**src/rtl/div_seq_pkg.sv**
```systemverilog
// Shared constants and state encoding for the sequential 16-bit divider.
package div_seq_pkg;
  localparam int DIV_WIDTH = 16;
  localparam int ITERS     = 16;
  localparam int CNT_W     = 4;
  localparam logic [DIV_WIDTH-1:0] DZ_QUOT = 16'hFFFF;

  typedef enum logic [2:0] {
    S_IDLE = 3'd0,
    S_PREP = 3'd1,
    S_ITER = 3'd2,
    S_FIX  = 3'd3,
    S_DONE = 3'd4
  } state_e;
endpackage

```
**src/rtl/div_seq_inverse.sv**
```systemverilog
// Conditional bitwise inverter: passes the operand through or returns its one's complement.
module div_seq_inverse #(
  parameter int WIDTH = 16
) (
  input  logic             op_i,
  input  logic [WIDTH-1:0] a_i,
  output logic [WIDTH-1:0] y_o
);
  assign y_o = op_i ? ~a_i : a_i;
endmodule

```
**src/rtl/div_seq.sv**
```systemverilog
// Start/busy/done restoring divider: one quotient bit per cycle, signed operands handled
// by dividing magnitudes and fixing the result signs afterwards.
module div_seq
  import div_seq_pkg::*;
#(
  parameter int WIDTH = DIV_WIDTH
) (
  input  logic             clk,
  input  logic             rst,
  input  logic             start,
  input  logic             signed_op,
  input  logic [WIDTH-1:0] dividend,
  input  logic [WIDTH-1:0] divisor,
  output logic             busy,
  output logic             done,
  output logic [WIDTH-1:0] quotient,
  output logic [WIDTH-1:0] remainder,
  output logic             div_zero
);

  state_e           state_q;
  logic             busy_q, done_q, dz_q;
  logic [WIDTH-1:0] quot_q, rmd_q;
  logic [CNT_W-1:0] cnt_q;
  logic             sgn_q, sa_q, sb_q;
  logic [WIDTH-1:0] a_q, b_q, dvd_q, dvs_q;
  logic [WIDTH:0]   prem_q;

  logic [WIDTH-1:0] dvs_inv;
  logic [WIDTH:0]   prem_sh, trial, prem_d;
  logic [WIDTH-1:0] dvd_d;
  logic             qbit, last_iter, b_zero;

  function automatic logic [WIDTH-1:0] cneg(input logic [WIDTH-1:0] x, input logic en);
    return en ? (~x + WIDTH'(1)) : x;
  endfunction

  div_seq_inverse #(.WIDTH(WIDTH)) inverse (
    .op_i (1'b1),
    .a_i  (dvs_q),
    .y_o  (dvs_inv)
  );

  // The partial remainder never exceeds 16 bits between steps, so the shifted top bit is always 0.
  always_comb begin
    prem_sh   = (prem_q << 1) | {{WIDTH{1'b0}}, dvd_q[WIDTH-1]};
    trial     = prem_sh + {1'b1, dvs_inv} + (WIDTH+1)'(1);
    qbit      = ~trial[WIDTH];
    prem_d    = qbit ? trial : prem_sh;
    dvd_d     = {dvd_q[WIDTH-2:0], qbit};
    last_iter = (cnt_q == CNT_W'(ITERS-1));
    b_zero    = (b_q == '0);
  end

  always_ff @(posedge clk) begin
    if (rst) begin
      state_q <= S_IDLE;
      busy_q  <= 1'b0;
      done_q  <= 1'b0;
    end else begin
      done_q <= 1'b0;
      case (state_q)
        S_IDLE: if (start) begin
          state_q <= S_PREP;
          busy_q  <= 1'b1;
        end
        S_PREP: if (b_zero) begin
          state_q <= S_DONE;
          done_q  <= 1'b1;
        end else begin
          state_q <= S_ITER;
        end
        S_ITER: if (last_iter) state_q <= S_FIX;
        S_FIX: begin
          state_q <= S_DONE;
          done_q  <= 1'b1;
        end
        S_DONE: begin
          state_q <= S_IDLE;
          busy_q  <= 1'b0;
        end
        default: begin
          state_q <= S_IDLE;
          busy_q  <= 1'b0;
        end
      endcase
    end
  end

  // Working registers; sa_q/sb_q already fold in the signed-mode qualifier.
  always_ff @(posedge clk) begin
    case (state_q)
      S_IDLE: if (start) begin
        sgn_q <= signed_op;
        a_q   <= dividend;
        b_q   <= divisor;
      end
      S_PREP: begin
        sa_q   <= sgn_q & a_q[WIDTH-1];
        sb_q   <= sgn_q & b_q[WIDTH-1];
        dvd_q  <= cneg(a_q, sgn_q & a_q[WIDTH-1]);
        dvs_q  <= cneg(b_q, sgn_q & b_q[WIDTH-1]);
        prem_q <= '0;
      end
      S_ITER: begin
        prem_q <= prem_d;
        dvd_q  <= dvd_d;
      end
      default: ;
    endcase
  end

  always_ff @(posedge clk) begin
    if (rst) begin
      cnt_q <= '0;
    end else if (state_q == S_PREP) begin
      cnt_q <= '0;
    end else if (state_q == S_ITER) begin
      cnt_q <= cnt_q + CNT_W'(1);
    end
  end

  always_ff @(posedge clk) begin
    if (rst) begin
      quot_q <= '0;
      rmd_q  <= '0;
      dz_q   <= 1'b0;
    end else begin
      case (state_q)
        S_IDLE: if (start) dz_q <= 1'b0;
        S_PREP: if (b_zero) begin
          quot_q <= DZ_QUOT;
          rmd_q  <= a_q;
          dz_q   <= 1'b1;
        end
        S_FIX: begin
          quot_q <= cneg(dvd_q, sa_q ^ sb_q);
          rmd_q  <= cneg(prem_q[WIDTH-1:0], sa_q);
        end
        default: ;
      endcase
    end
  end

  assign busy      = busy_q;
  assign done      = done_q;
  assign quotient  = quot_q;
  assign remainder = rmd_q;
  assign div_zero  = dz_q;

endmodule

```
**config.mk**
```make
export PLATFORM = asap7
export DESIGN_NAME = div_seq
export DESIGN_NICKNAME = d
export VERILOG_FILES = /design/src/rtl/div_seq_pkg.sv /design/src/rtl/div_seq_inverse.sv /design/src/rtl/div_seq.sv
export SDC_FILE = /design/constraint.sdc
export NUM_CORES = 1
export LEC_CHECK = 0
export BUFFER_PORTS_ARGS = -buffer_cell BUFx2_ASAP7_75t_R
export CELL_PAD_IN_SITES_DETAIL_PLACEMENT = 0
export CELL_PAD_IN_SITES_GLOBAL_PLACEMENT = 1
export CORE_MARGIN = 1
export CORE_UTILIZATION = 52
export CORNER = TC
export CTS_CLUSTER_DIAMETER = 20
export DETAILED_ROUTE_END_ITERATION = 16
export GPL_TIMING_DRIVEN = 0
export PLACE_DENSITY_LB_ADDON = 0.1
export SYNTH_ARGS = -nofsm -noshare
export SYNTH_HDL_FRONTEND = slang
export SYNTH_SLANG_ARGS = --single-unit
```
**constraint.sdc**
```tcl
# times in ps, capacitances in fF
create_clock -name clk -period 580 [get_ports clk]
set_clock_uncertainty 15 [all_clocks]
set_input_delay 87 -clock clk [delete_from_list [all_inputs] [get_ports clk]]
set_output_delay 87 -clock clk [all_outputs]
set_load 3 [all_outputs]
```
# Word level (Yosys, flattened, before mapping)
# Index checks and enable logic that the tools add are counted.
word_totals:
  output_inout_bits: 35
  in_bits: 36
  regBits: 125
op_classes:
  n_mux: 22
  reduce_logical: 12
  n_eq_ne: 7
  add_sub_neg: 7
  bitwise: 11
ops:
  columns: ["op", "n"]
  rows:
  - ["$pmux W16 S2", 4]
  - ["$mux W16", 7]
  - ["$not A16 Y16", 5]
  - ["$add A16 B1 Y16 const B", 4]
  - ["$add A17 B1 Y17 const B", 1]
  - ["$add A17 B17 Y17", 1]
  - ["$or A17 B1 Y17", 1]
  - ["$logic_not A16 Y1", 1]
  - ["$pmux W3 S4", 1]
  - ["$mux W3", 3]
  - ["$reduce_and A2 Y1", 4]
  - ["$eq A3 B2 Y1 const B", 2]
  - ["$ne A2 B2 Y1 const B", 3]
  - ["$pmux W1 S2", 3]
  - ["$reduce_bool A2 Y1", 3]
  - ["$add A4 B1 Y4 const B", 1]
  - ["$eq A4 B4 Y1 const B", 1]
  - ["$mux W1", 4]
  - ["$eq A3 B1 Y1 const B", 1]
  - ["$logic_not A3 Y1", 1]
  - ["$reduce_and A3 Y1", 1]
  - ["$reduce_or A3 Y1", 1]
  - ["$and A1 B1 Y1", 2]
  - ["$not A1 Y1", 2]
  - ["other kinds (2)", 2]

# Logic depth before layout (Yosys ltp)
# Gate-level depths: netlist of the first run.
depth:
  depth_word: 5
  depth_mapped: 11
  depth_no_buf: 10

# Hierarchy
# Synthesis of the first run repeated with hierarchy kept, for this count alone.
hier_totals:
  cells_unflattened: 853
  area_unflattened_um2: 111.697
modules_own_cells:
  columns: ["module", "instances", "seq_area_each_um2", "cells_each", "area_per_inst_um2"]
  rows:
  - ["div_seq", 1, 36.450, 835, 108.577]
  - ["div_seq_inverse", 1, 0.000, 18, 3.120]

# Worst setup path after synthesis of the first run
# OpenSTA, ideal clock, no wires.
synth_path:
  path_kind: "register to register"
  start: "reg dvs_q[0]"
  end: "reg prem_q[9]"
  arrival_ps: 326.4
  path_slack_ps: 220.0
  setup_ps: 18.6
  period_less_slack_ps: 360.0
  stages_incl_launch_ff: 12
  t_required_ps: 546.4
  path_cell_list: "DFFHQNx1 > INVx1 > AND2x2 > FAx1 > MAJx2 > OA211x2 > OAI21x1 > AO21x1 > BUFx4f > AO22x1 > XNOR2x1 > AO22x2"
synth_between:
  elab_chain_cells: 5
synth_lines:
  columns: ["item", "line_no", "source"]
  rows:
  - ["from (decl)", "div_seq.sv:26", "logic [WIDTH-1:0] a_q, b_q, dvd_q, dvs_q;"]
  - ["from (signal assigned)", "div_seq.sv:102", "dvs_q <= cneg(b_q, sgn_q & b_q[WIDTH-1]);"]
  - ["$not A16 Y16", "div_seq_inverse.sv:9", "assign y_o = op_i ? ~a_i : a_i;"]
  - ["$add A17 B17 Y17", "div_seq.sv:47", "trial = prem_sh + {1'b1, dvs_inv} + (WIDTH+1)'(1);"]
  - ["$add A17 B1 Y17", "div_seq.sv:47", null]
  - ["$mux W16", "div_seq.sv:49", "prem_d = qbit ? trial : prem_sh;"]
  - ["$pmux W16 S2", "div_seq.sv:92", "case (state_q)"]
  - ["to (signal assigned)", "div_seq.sv:106", "prem_q <= prem_d;"]
  - ["to (decl)", "div_seq.sv:27", "logic [WIDTH:0] prem_q;"]
# No other way between the ends.
# A chain may end at the register's enable or synchronous reset.

# Final worst setup path of the first run
layout_path:
  start: "reg dvd_q[15]"
  end: "reg prem_q[9]"
layout_between:
  elab_chain_cells: 5
layout_lines:
  columns: ["item", "line_no", "source"]
  rows:
  - ["from (decl)", "div_seq.sv:26", null]
  - ["from (signal assigned)", "div_seq.sv:101", "dvd_q <= cneg(a_q, sgn_q & a_q[WIDTH-1]);"]
  - ["from (signal assigned)", "div_seq.sv:107", "dvd_q <= dvd_d;"]
  - ["$or A17 B1 Y17", "div_seq.sv:46", "prem_sh = (prem_q << 1) | {{WIDTH{1'b0}}, dvd_q[WIDTH-1]};"]
  - ["$add A17 B17 Y17", "div_seq.sv:47", null]
  - ["$add A17 B1 Y17", "div_seq.sv:47", null]
  - ["$mux W16", "div_seq.sv:49", null]
  - ["$pmux W16 S2", "div_seq.sv:92", null]
# No other way between the ends.

==> results of run 1 <==
[per-layer routing]
layer	track usage [%]	wire, um
M2	25.65	928
M3	19.71	1035
M4	3.115	229
M5	2.942	60
M6	0	0
M7	0	0
[per-stage QoR]
stage	std cells	power, W	hold slack, ps	instance area (sq um)	utilization [%]
finish	1027	0.001473	8.378	121.5	60.49
global placement	995	0.001169	46.21	115.5	57.50
floorplan	821	0.001091	39.47	107.4	-
detailed placement	995	0.001174	45.73	115.5	57.50
CTS	1027	0.001474	5.725	121.5	60.49
global route	1027	0.001518	2.511	121.5	60.49
[cells by family after synthesis]
group | Yosys count
AOI/OAI and AO/OA | 257
and+or+nand+nor | 217
buffers and inverters | 130
DFF | 125
xor gates and xnor gates | 85
adders and majority gates | 7
[final cells by class]
class / count / area [sq um]
Sequential cell: 125 / 36.45
Buffer: 47 / 3.893
Tap cell: 104 / 3.033
Clock inverter: 8 / 0.9623
Inverter: 83 / 3.645
Clock buffer: 24 / 5.045
Fill cell: 1065 / 79.37
Multi-Input combinational cell: 566 / 63.41
Timing Repair Buffer: 70 / 5.103
[sequential cells by signal (all words and copies together) (netlist names), 3 cells and up]
signal,count
a_q,16
b_q,16
cnt_q,4
dvd_q,16
dvs_q,16
prem_q,16
quotient,16
remainder,16
state_q,3
[path summary, 6_finish.rpt]
kind / end / slack, ps / cells past startpoint
setup / recovery: prem_q[9] / 193 / 10
hold / removal: a_q[5] / 8 / 2
setup reg to reg: prem_q[9] / 193 / 10
hold reg to reg: sb_q / 46 / 1
[power groups by stage]
stage / Combinational (W) / Sequential [W] / Clock [W]
2_1_floorplan: 0.000655 / 0.000436 / 0
3_3_place_gp: 0.000717 / 0.000452 / 0
3_5_place_dp: 0.000722 / 0.000453 / 0
4_1_cts: 0.000724 / 0.000445 / 0.000305
5_1_grt: 0.000755 / 0.000450 / 0.000313
6_report: 0.000725 / 0.000445 / 0.000302
[placed cells by master, fill, tap and decap left out, types with 3 or more instances in the layout]
| cell | instances |
|---|---|
| OR3x1 | 14 |
| BUFx2 | 110 |
| AOI211x1 | 19 |
| AND4x1 | 10 |
| MAJx2 | 6 |
| AND3x1 | 47 |
| AO22x1 | 16 |
| XNOR2x1 | 9 |
| BUFx4f | 3 |
| NOR2x1 | 53 |
| OA211x2 | 14 |
| AOI21x1 | 15 |
| AO221x1 | 13 |
| INVx3 | 3 |
| BUFx10 | 19 |
| OA21x2 | 18 |
| INVx1 | 82 |
| AOI22x1 | 3 |
| OR2x2 | 17 |
| AO32x1 | 12 |
| XNOR2x2 | 58 |
| AND2x2 | 46 |
| XOR2x2 | 18 |
| OAI22x1 | 12 |
| DFFHQNx1 | 125 |
| INVx5 | 3 |
| NAND2x1 | 19 |
| AO21x1 | 119 |
| BUFx3 | 3 |
| OAI21x1 | 11 |
| AND5x1 | 3 |
==> impl_metrics.py, run 1 <==
metrics = {
    "clock_tree": {
        "tritoncts": "built",
        "cts_sinks": 125,
        "cts_resized": 0,
        "hold_buffers": 0,
        "htreeDepth": 4,
        "path_clk_slew_ps": 16,
        "clock_latency_ps": 84,
        "clk_path_buf_depth": 2,
        "postCtsSetupBuffers": 0,
        "cts_buffers": 17,
        "root_buffer": "BUFx4",
    },
    "layout": {
        "area.growth.synth_to_final_pct": 13.17,
        "n_antenna_cell": 0,
        "nets": 947,
        "layout-drive-gt1-share_pct": 36.51,
    },
    "sta": {
        "finalCriticalPeriod_ps": 387.0,
        "relSlewSlack_pct": 72.51,
        "finalHoldViolations": 0,
        "setup_viol": 0,
        "rsz0062_at_grt": "no",
        "worst_pin_slew_ps": 87.97,
        "setup_ws_ps": 193.0,
        "tns_ps": 0,
        "finalMaxSlewViolations": 0,
        "post-route-period-util_pct": 66.73,
        "fmax_mhz": 2584,
    },
    "synthesis": {
        "synth_compound_area_share_pct": 26.77,
        "synth_most_common_cell": "DFFHQNx1",
        "avgSynthCellArea_sq_um": 0.1308,
        "synth_top_area_cell": "DFFHQNx1",
        "synth-simple-area-share_pct": 18.53,
        "synth_comb_area_leader": "compound AO/OA/AOI/OAI gates",
        "synth_xor_xnor_area_share_pct": 12.82,
        "yosysUniqueCellTypes": 44,
        "yosysTopAreaCellShare_pct": 33.94,
        "seq_area_frac_synth_pct": 33.94,
        "synth-main-ff-cell": "DFFHQNx1",
        "syn_nets": 858,
        "yosys_warnings": 1,
        "ys_top_cells_by_area": "DFFHQNx1 34%, AO21x1 9.7%, XNOR2x2 8.7%, NOR2x1 4.3%, AND3x1 3.8%",
        "yosys-top-cells-count": "125 x DFFHQNx1, 119 x AO21x1, 82 x INVx1",
        "async_reset_ff_share_pct": 0,
        "synth_fa_ha_area_share_pct": 0.9232,
        "ys_ff_latch": 125,
        "syn_area_sq_um": 107.4,
        "synthCells": 821,
    },
    "setup_path": {
        "r2r_start": "dvd_q[15]",
        "endpoint_kind": "register",
        "arrival_ps": 441,
        "start_kind": "register",
        "crit_type": "reg -> reg",
        "slowest_stage": "DFFHQNx1",
        "crit_fanout": 10,
        "cp-startpoint": "dvd_q[15]",
        "path_buf_inv": 1,
        "crit_family": "compound AO/OA/AOI/OAI gates",
        "crit_required_ps": 634,
        "path_cells": "AND2x2 > FAx1 > MAJx2 > OA211x2 > OAI21x1 > AO21x1 > BUFx4f > AO22x1 > XNOR2x1 > AO22x2",
        "cp_slowest_stage_delay_ps": 73,
    },
    "global_route": {
        "grt_use_total_pct": 10.50,
        "grt_pass1_vias": 7072,
        "grt_overflow": 0,
        "grt_pass1_wl_mm": 3.567,
        "grt_start_max_net_pins": 17,
    },
    "power_and_ir_drop": {
        "netSwitchingFraction_pct": 34.61,
        "leakagePower_nw": 112.0,
        "power_density_nw_per_um2": 12120,
        "switchingPower_w": 0.0005097,
        "pwr-share-comb_pct": 49.3,
        "pwr-share-clk_pct": 20.5,
        "seqPwrFrac_pct": 30.2,
        "ir_worst_vdd_uv": 3871,
        "p_int_w": 0.0009628,
    },
    "place": {
        "dp_hpwl_mm": 1.794,
        "pre_cts_slack_ps": 193.1,
        "port_buffers": 70,
        "place.gp.congestion": 0.6388,
    },
    "hold_path": {
        "min_from": "dividend[5]",
        "hp-class": "in -> reg",
    },
    "drt": {
        "vias": 7615,
        "viasPerCell": 7.415,
        "drc_errors": 0,
        "postRouteAntennaNets": 0,
        "wl_per_cell_um": 2.194,
        "drt_iter0_markers": 158,
        "wl_mm": 2.253,
        "firstDrtPassIters": 4,
    },
    "die": {
        "die-area_sq_um": 268.0,
        "core_area_sq_um": 200.9,
        "die_w_um": 16.37,
        "io_pins": 71,
        "initial_core_util_pct": 53.45,
        "fp.dieH_um": 16.37,
        "rows": 52,
    },
    "job": {
        "max-cap-violations": 0,
    },
    "status": {
        "status": "finished, final reports clean",
    },
}
No activity file was read; power rests on OpenSTA's default activity.
==> inputs of run 2 (changes only) <==
Settings changed: CORE_UTILIZATION 52 to 48.
Clock period 580 ps to 365 ps, I/O delays scaled along.
==> run 2 against run 1 <==
Compared with the run above:
- register-to-register slack got worse by 190 ps
- flip-flop and latch count did not move
- clock power rose by 58%
- setup slack got worse by 190 ps
- final cell count rose by 9.9%
- the flow now finishes with violations (negative setup slack)
- first-iteration DRC count fell by 2.5%
==> impl_metrics.py, run 2 (synthesized netlist as in run 1, its figures left out) <==
metrics = {
    "die": {
        "rows": 55,
        "die_w_um": 16.96,
        "core_area_sq_um": 221.3,
        "fp.dieH_um": 16.96,
        "die-area_sq_um": 287.6,
        "initial_core_util_pct": 48.52,
        "io_pins": 71,
    },
    "power_and_ir_drop": {
        "switchingPower_w": 0.0008460,
        "netSwitchingFraction_pct": 34.63,
        "seqPwrFrac_pct": 28.8,
        "pwr-share-clk_pct": 19.5,
        "p_int_w": 0.001597,
        "pwr-share-comb_pct": 51.7,
        "leakagePower_nw": 123.3,
        "power_w": 0.002443,
        "ir_worst_vdd_uv": 5876,
        "power_density_nw_per_um2": 18820,
    },
    "layout": {
        "area.growth.synth_to_final_pct": 20.85,
        "final_cell_mix": "170 x BUFx2, 117 x AO21x1, 114 x DFFHQNx1, 74 x INVx1, 58 x XNOR2x2",
        "layout-drive-gt1-share_pct": 44.65,
        "fin_cells": 1129,
        "fill_cells": 1166,
        "final_common_cell": "BUFx2",
        "nets": 1044,
        "n_antenna_cell": 0,
    },
    "sta": {
        "setup_ws_ps": -1.253,
        "setup_viol": 6,
        "rsz0062_at_grt": "yes",
        "post-route-period-util_pct": 100.3,
        "relSlewSlack_pct": 74.51,
        "worst_pin_slew_ps": 81.58,
        "tns_ps": -4.427,
        "whs_ps": 2.566,
        "fmax_mhz": 2730,
        "finalMaxSlewViolations": 0,
        "finalHoldViolations": 0,
        "finalCriticalPeriod_ps": 366.3,
    },
    "place": {
        "pre_cts_slack_ps": -21.46,
        "dp_hpwl_mm": 1.834,
        "place_inst": 1001,
        "port_buffers": 70,
        "place.gp.congestion": 0.6028,
    },
    "drt": {
        "drt_iter0_markers": 154,
        "drc_errors": 0,
        "postRouteAntennaNets": 0,
        "wl_mm": 2.452,
        "viasPerCell": 7.135,
        "vias": 8055,
        "wl_per_cell_um": 2.172,
        "firstDrtPassIters": 4,
    },
    "clock_tree": {
        "path_clk_slew_ps": 16,
        "htreeDepth": 4,
        "root_buffer": "BUFx4",
        "cts_buffers": 17,
        "clk_path_buf_depth": 2,
        "tritoncts": "built",
        "cts_sinks": 125,
        "clock_latency_ps": 84,
    },
    "setup_path": {
        "path_cells": "INVx2 > AND2x4 > FAx1 > MAJx2 > OA211x2 > OAI21x1 > AO21x2 > BUFx6f > AO22x2 > XNOR2x1 > AO22x2",
        "start_kind": "register",
        "cp_slowest_stage_delay_ps": 57,
        "crit_type": "reg -> reg",
        "slowest_stage": "DFFHQNx1",
        "cp_common_cell": "AO22x2",
        "crit_required_ps": 419,
        "crit_fanout": 5,
        "arrival_ps": 421,
        "endpoint_kind": "register",
    },
    "hold_path": {
        "hp-class": "in -> reg",
    },
    "global_route": {
        "grt_start_max_net_pins": 17,
        "grt_overflow": 0,
        "grt_pass1_wl_mm": 3.752,
        "grt_pass1_vias": 7412,
        "grt_use_total_pct": 10.32,
    },
    "status": {
        "status": "finished, violations left",
        "violations": "negative setup slack",
    },
    "job": {
        "max-cap-violations": 0,
    },
}
[run 2: repair_timing]
item                                    CTS  global route
hold buffers                             63             0
gates cloned                              0             1
pin swaps                                 2            12
endpoints found under the setup margin   41            43
setup buffers                             9            24
gates resized for setup                  19            14
hold endpoints to repair                 35             0
[run 2: power groups by stage]
| stage | Sequential (W) | Clock, W | Combinational, W |
|---|---|---|---|
| after floorplan | 0.000693 | 0 | 0.00104 |
| after global placement | 0.000718 | 0 | 0.00114 |
| after detailed placement | 0.000720 | 0 | 0.00115 |
| after CTS | 0.000707 | 0.000478 | 0.00119 |
| after global routing | 0.000711 | 0.000492 | 0.00131 |
| final | 0.000703 | 0.000476 | 0.00126 |
[run 2: through the flow]
stage               util [%]  cell area, sq um
floorplan                  -             107.4
detailed placement     52.28             115.7
global route           58.64             129.8
CTS                    57.51             127.3
global placement       52.28             115.7
finish                 58.64             129.8
[run 2: cell type report]
cell class | instances | area [sq um] | share of cell area [%]
buffer | 47 | 4.097 | 3.157
clock buffer | 23 | 4.884 | 3.763
sequential | 125 | 36.61 | 28.21
multi-input combinational | 566 | 63.51 | 48.93
timing repair buffer | 167 | 12.73 | 9.807
clock inverter | 8 | 0.9914 | 0.7639
inverter | 83 | 3.762 | 2.898
tap | 110 | 3.208 | 2.471
[run 2: worst paths after layout]
check | startpoint | endpoint | slack, ps | cells past startpoint
hold / removal | rst | remainder[4] | 3 | 4
setup / recovery | dvs_q[0] | prem_q[9] | -1 | 11
setup reg to reg | dvs_q[0] | prem_q[9] | -1 | 11
hold reg to reg | quotient[15] | quotient[15] | 47 | 1
[run 2: critical path: cells and delay by family, from the launching register on]
family	cells	cell delay (ps)
AOI/OAI and AO/OA	5	134
xor gates and xnor gates	1	21
adders and majority gates	2	66
buffers and inverters	2	37
DFF	1	57
and+or+nand+nor	1	20
[run 2: layer usage]
metal | vias to the layer above | wire length [um] | global-route usage (%)
M1 | 3186 | - | -
M2 | 4382 | 1028 | 25.10
M3 | 432 | 1171 | 20.20
M4 | 55 | 193 | 2.241
M5 | 0 | 59 | 2.792
M6 | 0 | 0 | 0
M7 | - | 0 | 0
==> inputs of run 3 (changes only) <==
Clock period 365 ps to 420 ps, I/O delays scaled along.
==> run 3 against run 2 <==
Compared with the run above:
- the flow now finishes without violations
- clock-buffer cell count is the same
- routed wire length shrank 3.2%
- first-iteration DRC count grew 3.2%
- via count shrank 2.9%
==> impl_metrics.py, run 3 (synthesized netlist as in run 1, its figures left out) <==
metrics = {
    "layout": {
        "final_common_cell": "BUFx2",
        "multi_input_area_sq_um": 63.41,
        "n_antenna_cell": 0,
        "nets": 1001,
        "layout-drive-gt1-share_pct": 39.96,
        "finalInstanceArea_sq_um": 125.5,
        "area.growth.synth_to_final_pct": 16.87,
        "regArea_sq_um": 36.45,
        "fill_cells": 1172,
        "final_cell_mix": "163 x BUFx2, 125 x DFFHQNx1, 119 x AO21x1, 82 x INVx1, 58 x XNOR2x2",
        "fin_cells": 1086,
    },
    "power_and_ir_drop": {
        "switchingPower_w": 0.0007116,
        "pwr-share-comb_pct": 49.7,
        "power_w": 0.002040,
        "power_density_nw_per_um2": 16250,
        "netSwitchingFraction_pct": 34.88,
        "p_int_w": 0.001328,
        "seqPwrFrac_pct": 30.1,
        "pwr-share-clk_pct": 20.2,
        "ir_worst_vdd_uv": 4785,
        "leakagePower_nw": 115.5,
    },
    "setup_path": {
        "r2r_cells": 10,
        "endpoint_kind": "register",
        "r2r_start": "dvd_q[15]",
        "path_buf_inv": 1,
        "slowest_stage": "DFFHQNx1",
        "cp_slowest_stage_delay_ps": 73,
        "arrival_ps": 442,
        "crit_fanout": 10,
        "crit_family": "compound AO/OA/AOI/OAI gates",
        "start_kind": "register",
        "r2r_slack_ps": 33,
        "crit_type": "reg -> reg",
        "r2r_end": "prem_q[9]",
        "crit_required_ps": 475,
        "path_cells": "AND2x2 > FAx1 > MAJx2 > OA211x2 > OAI21x1 > AO21x1 > BUFx4f > AO22x1 > XNOR2x1 > AO22x2",
    },
    "sta": {
        "tns_ps": 0,
        "setup_viol": 0,
        "relSlewSlack_pct": 74.16,
        "post-route-period-util_pct": 92.06,
        "finalCriticalPeriod_ps": 386.6,
        "whs_ps": 0.7383,
        "worst_pin_slew_ps": 82.69,
        "rsz0062_at_grt": "no",
        "finalMaxSlewViolations": 0,
        "finalHoldViolations": 0,
        "fmax_mhz": 2586,
    },
    "die": {
        "rows": 55,
        "initial_core_util_pct": 48.52,
        "core_area_sq_um": 221.3,
        "die-area_sq_um": 287.6,
        "fp.dieH_um": 16.96,
        "die_w_um": 16.96,
        "io_pins": 71,
    },
    "global_route": {
        "grt_pass1_vias": 7225,
        "grt_pass1_wl_mm": 3.670,
        "grt_overflow": 0,
        "grt_start_max_net_pins": 17,
        "grt_use_total_pct": 10.09,
    },
    "clock_tree": {
        "cts_buffers": 17,
        "path_clk_slew_ps": 17,
        "tritoncts": "built",
        "clk_path_buf_depth": 2,
        "root_buffer": "BUFx4",
        "clock_latency_ps": 85,
        "cts_resized": 0,
        "cts_sinks": 125,
        "hold_buffers": 34,
        "htreeDepth": 4,
        "postCtsSetupBuffers": 0,
    },
    "drt": {
        "wl_per_cell_um": 2.186,
        "drt_iter0_markers": 159,
        "wl_mm": 2.374,
        "postRouteAntennaNets": 0,
        "vias": 7820,
        "firstDrtPassIters": 4,
        "drc_errors": 0,
        "viasPerCell": 7.201,
    },
    "place": {
        "port_buffers": 70,
        "dp_hpwl_mm": 1.834,
        "placedInstanceArea_sq_um": 115.7,
        "place_inst": 1001,
        "place.gp.congestion": 0.6028,
    },
    "status": {
        "status": "finished, final reports clean",
    },
    "hold_path": {
        "hp-class": "in -> reg",
        "min_to": "state_q[2]",
        "hold_path_depth": 3,
        "min_from": "start",
    },
    "job": {
        "max-cap-violations": 0,
    },
}
run 3: tightest hold or removal path: stages:
cell and delay (ps):
BUFx2 18, AOI21x1 15, AOI211x1 17
run 3: how the worst max path moves through the flow:
stage / from / endpoint / slack (ps) / cells past startpoint
final: dvd_q[15] / prem_q[9] / 33 / 10
after global routing: prem_q[4] / prem_q[15] / 24 / 8
after CTS: prem_q[4] / prem_q[15] / 33 / 8
after detailed placement: dvd_q[15] / prem_q[9] / 34 / 10
after global placement: dvd_q[15] / prem_q[9] / 35 / 10
after floorplan: dvs_q[0] / prem_q[9] / 60 / 11
run 3: final cells by class:
| type | instances | area share, % |
|---|---|---|
| Buffer | 47 | 3.101 |
| Clock inverter | 8 | 0.7899 |
| Tap cell | 110 | 2.555 |
| Multi-Input combinational cell | 566 | 50.52 |
| Inverter | 83 | 2.904 |
| Clock buffer | 23 | 3.891 |
| Sequential cell | 125 | 29.04 |
| Timing Repair Buffer | 124 | 7.202 |
run 3: power groups by stage:
stage                     combinational, W  sequential [W]  clock [W]
after detailed placement          0.000999        0.000625          0
final                              0.00101        0.000614   0.000413
after floorplan                   0.000904        0.000603          0
after CTS                          0.00101        0.000614   0.000416
after global placement            0.000993        0.000624          0
after global routing               0.00105        0.000622   0.000428
run 3: routing by layer:
metal  vias to the layer above  part of all wire (%)  wire length (um)  GRT usage [%]
M7                           -                     0                 0              0
M6                           0                     0                 0              0
M5                           0                   2.4                58          2.650
M4                          60                   8.6               203          2.461
M3                         427                    47              1115          19.43
M2                        4232                    42               997          24.74
M1                        3101                     -                 -              -
run 3: per-stage QoR:
step	setup slack, ps	utilization, %
after global placement	35.50	52.28
after floorplan	60.01	-
final	33.36	56.71
after CTS	33.44	56.05
after detailed placement	33.54	52.28
after global routing	24.16	56.71
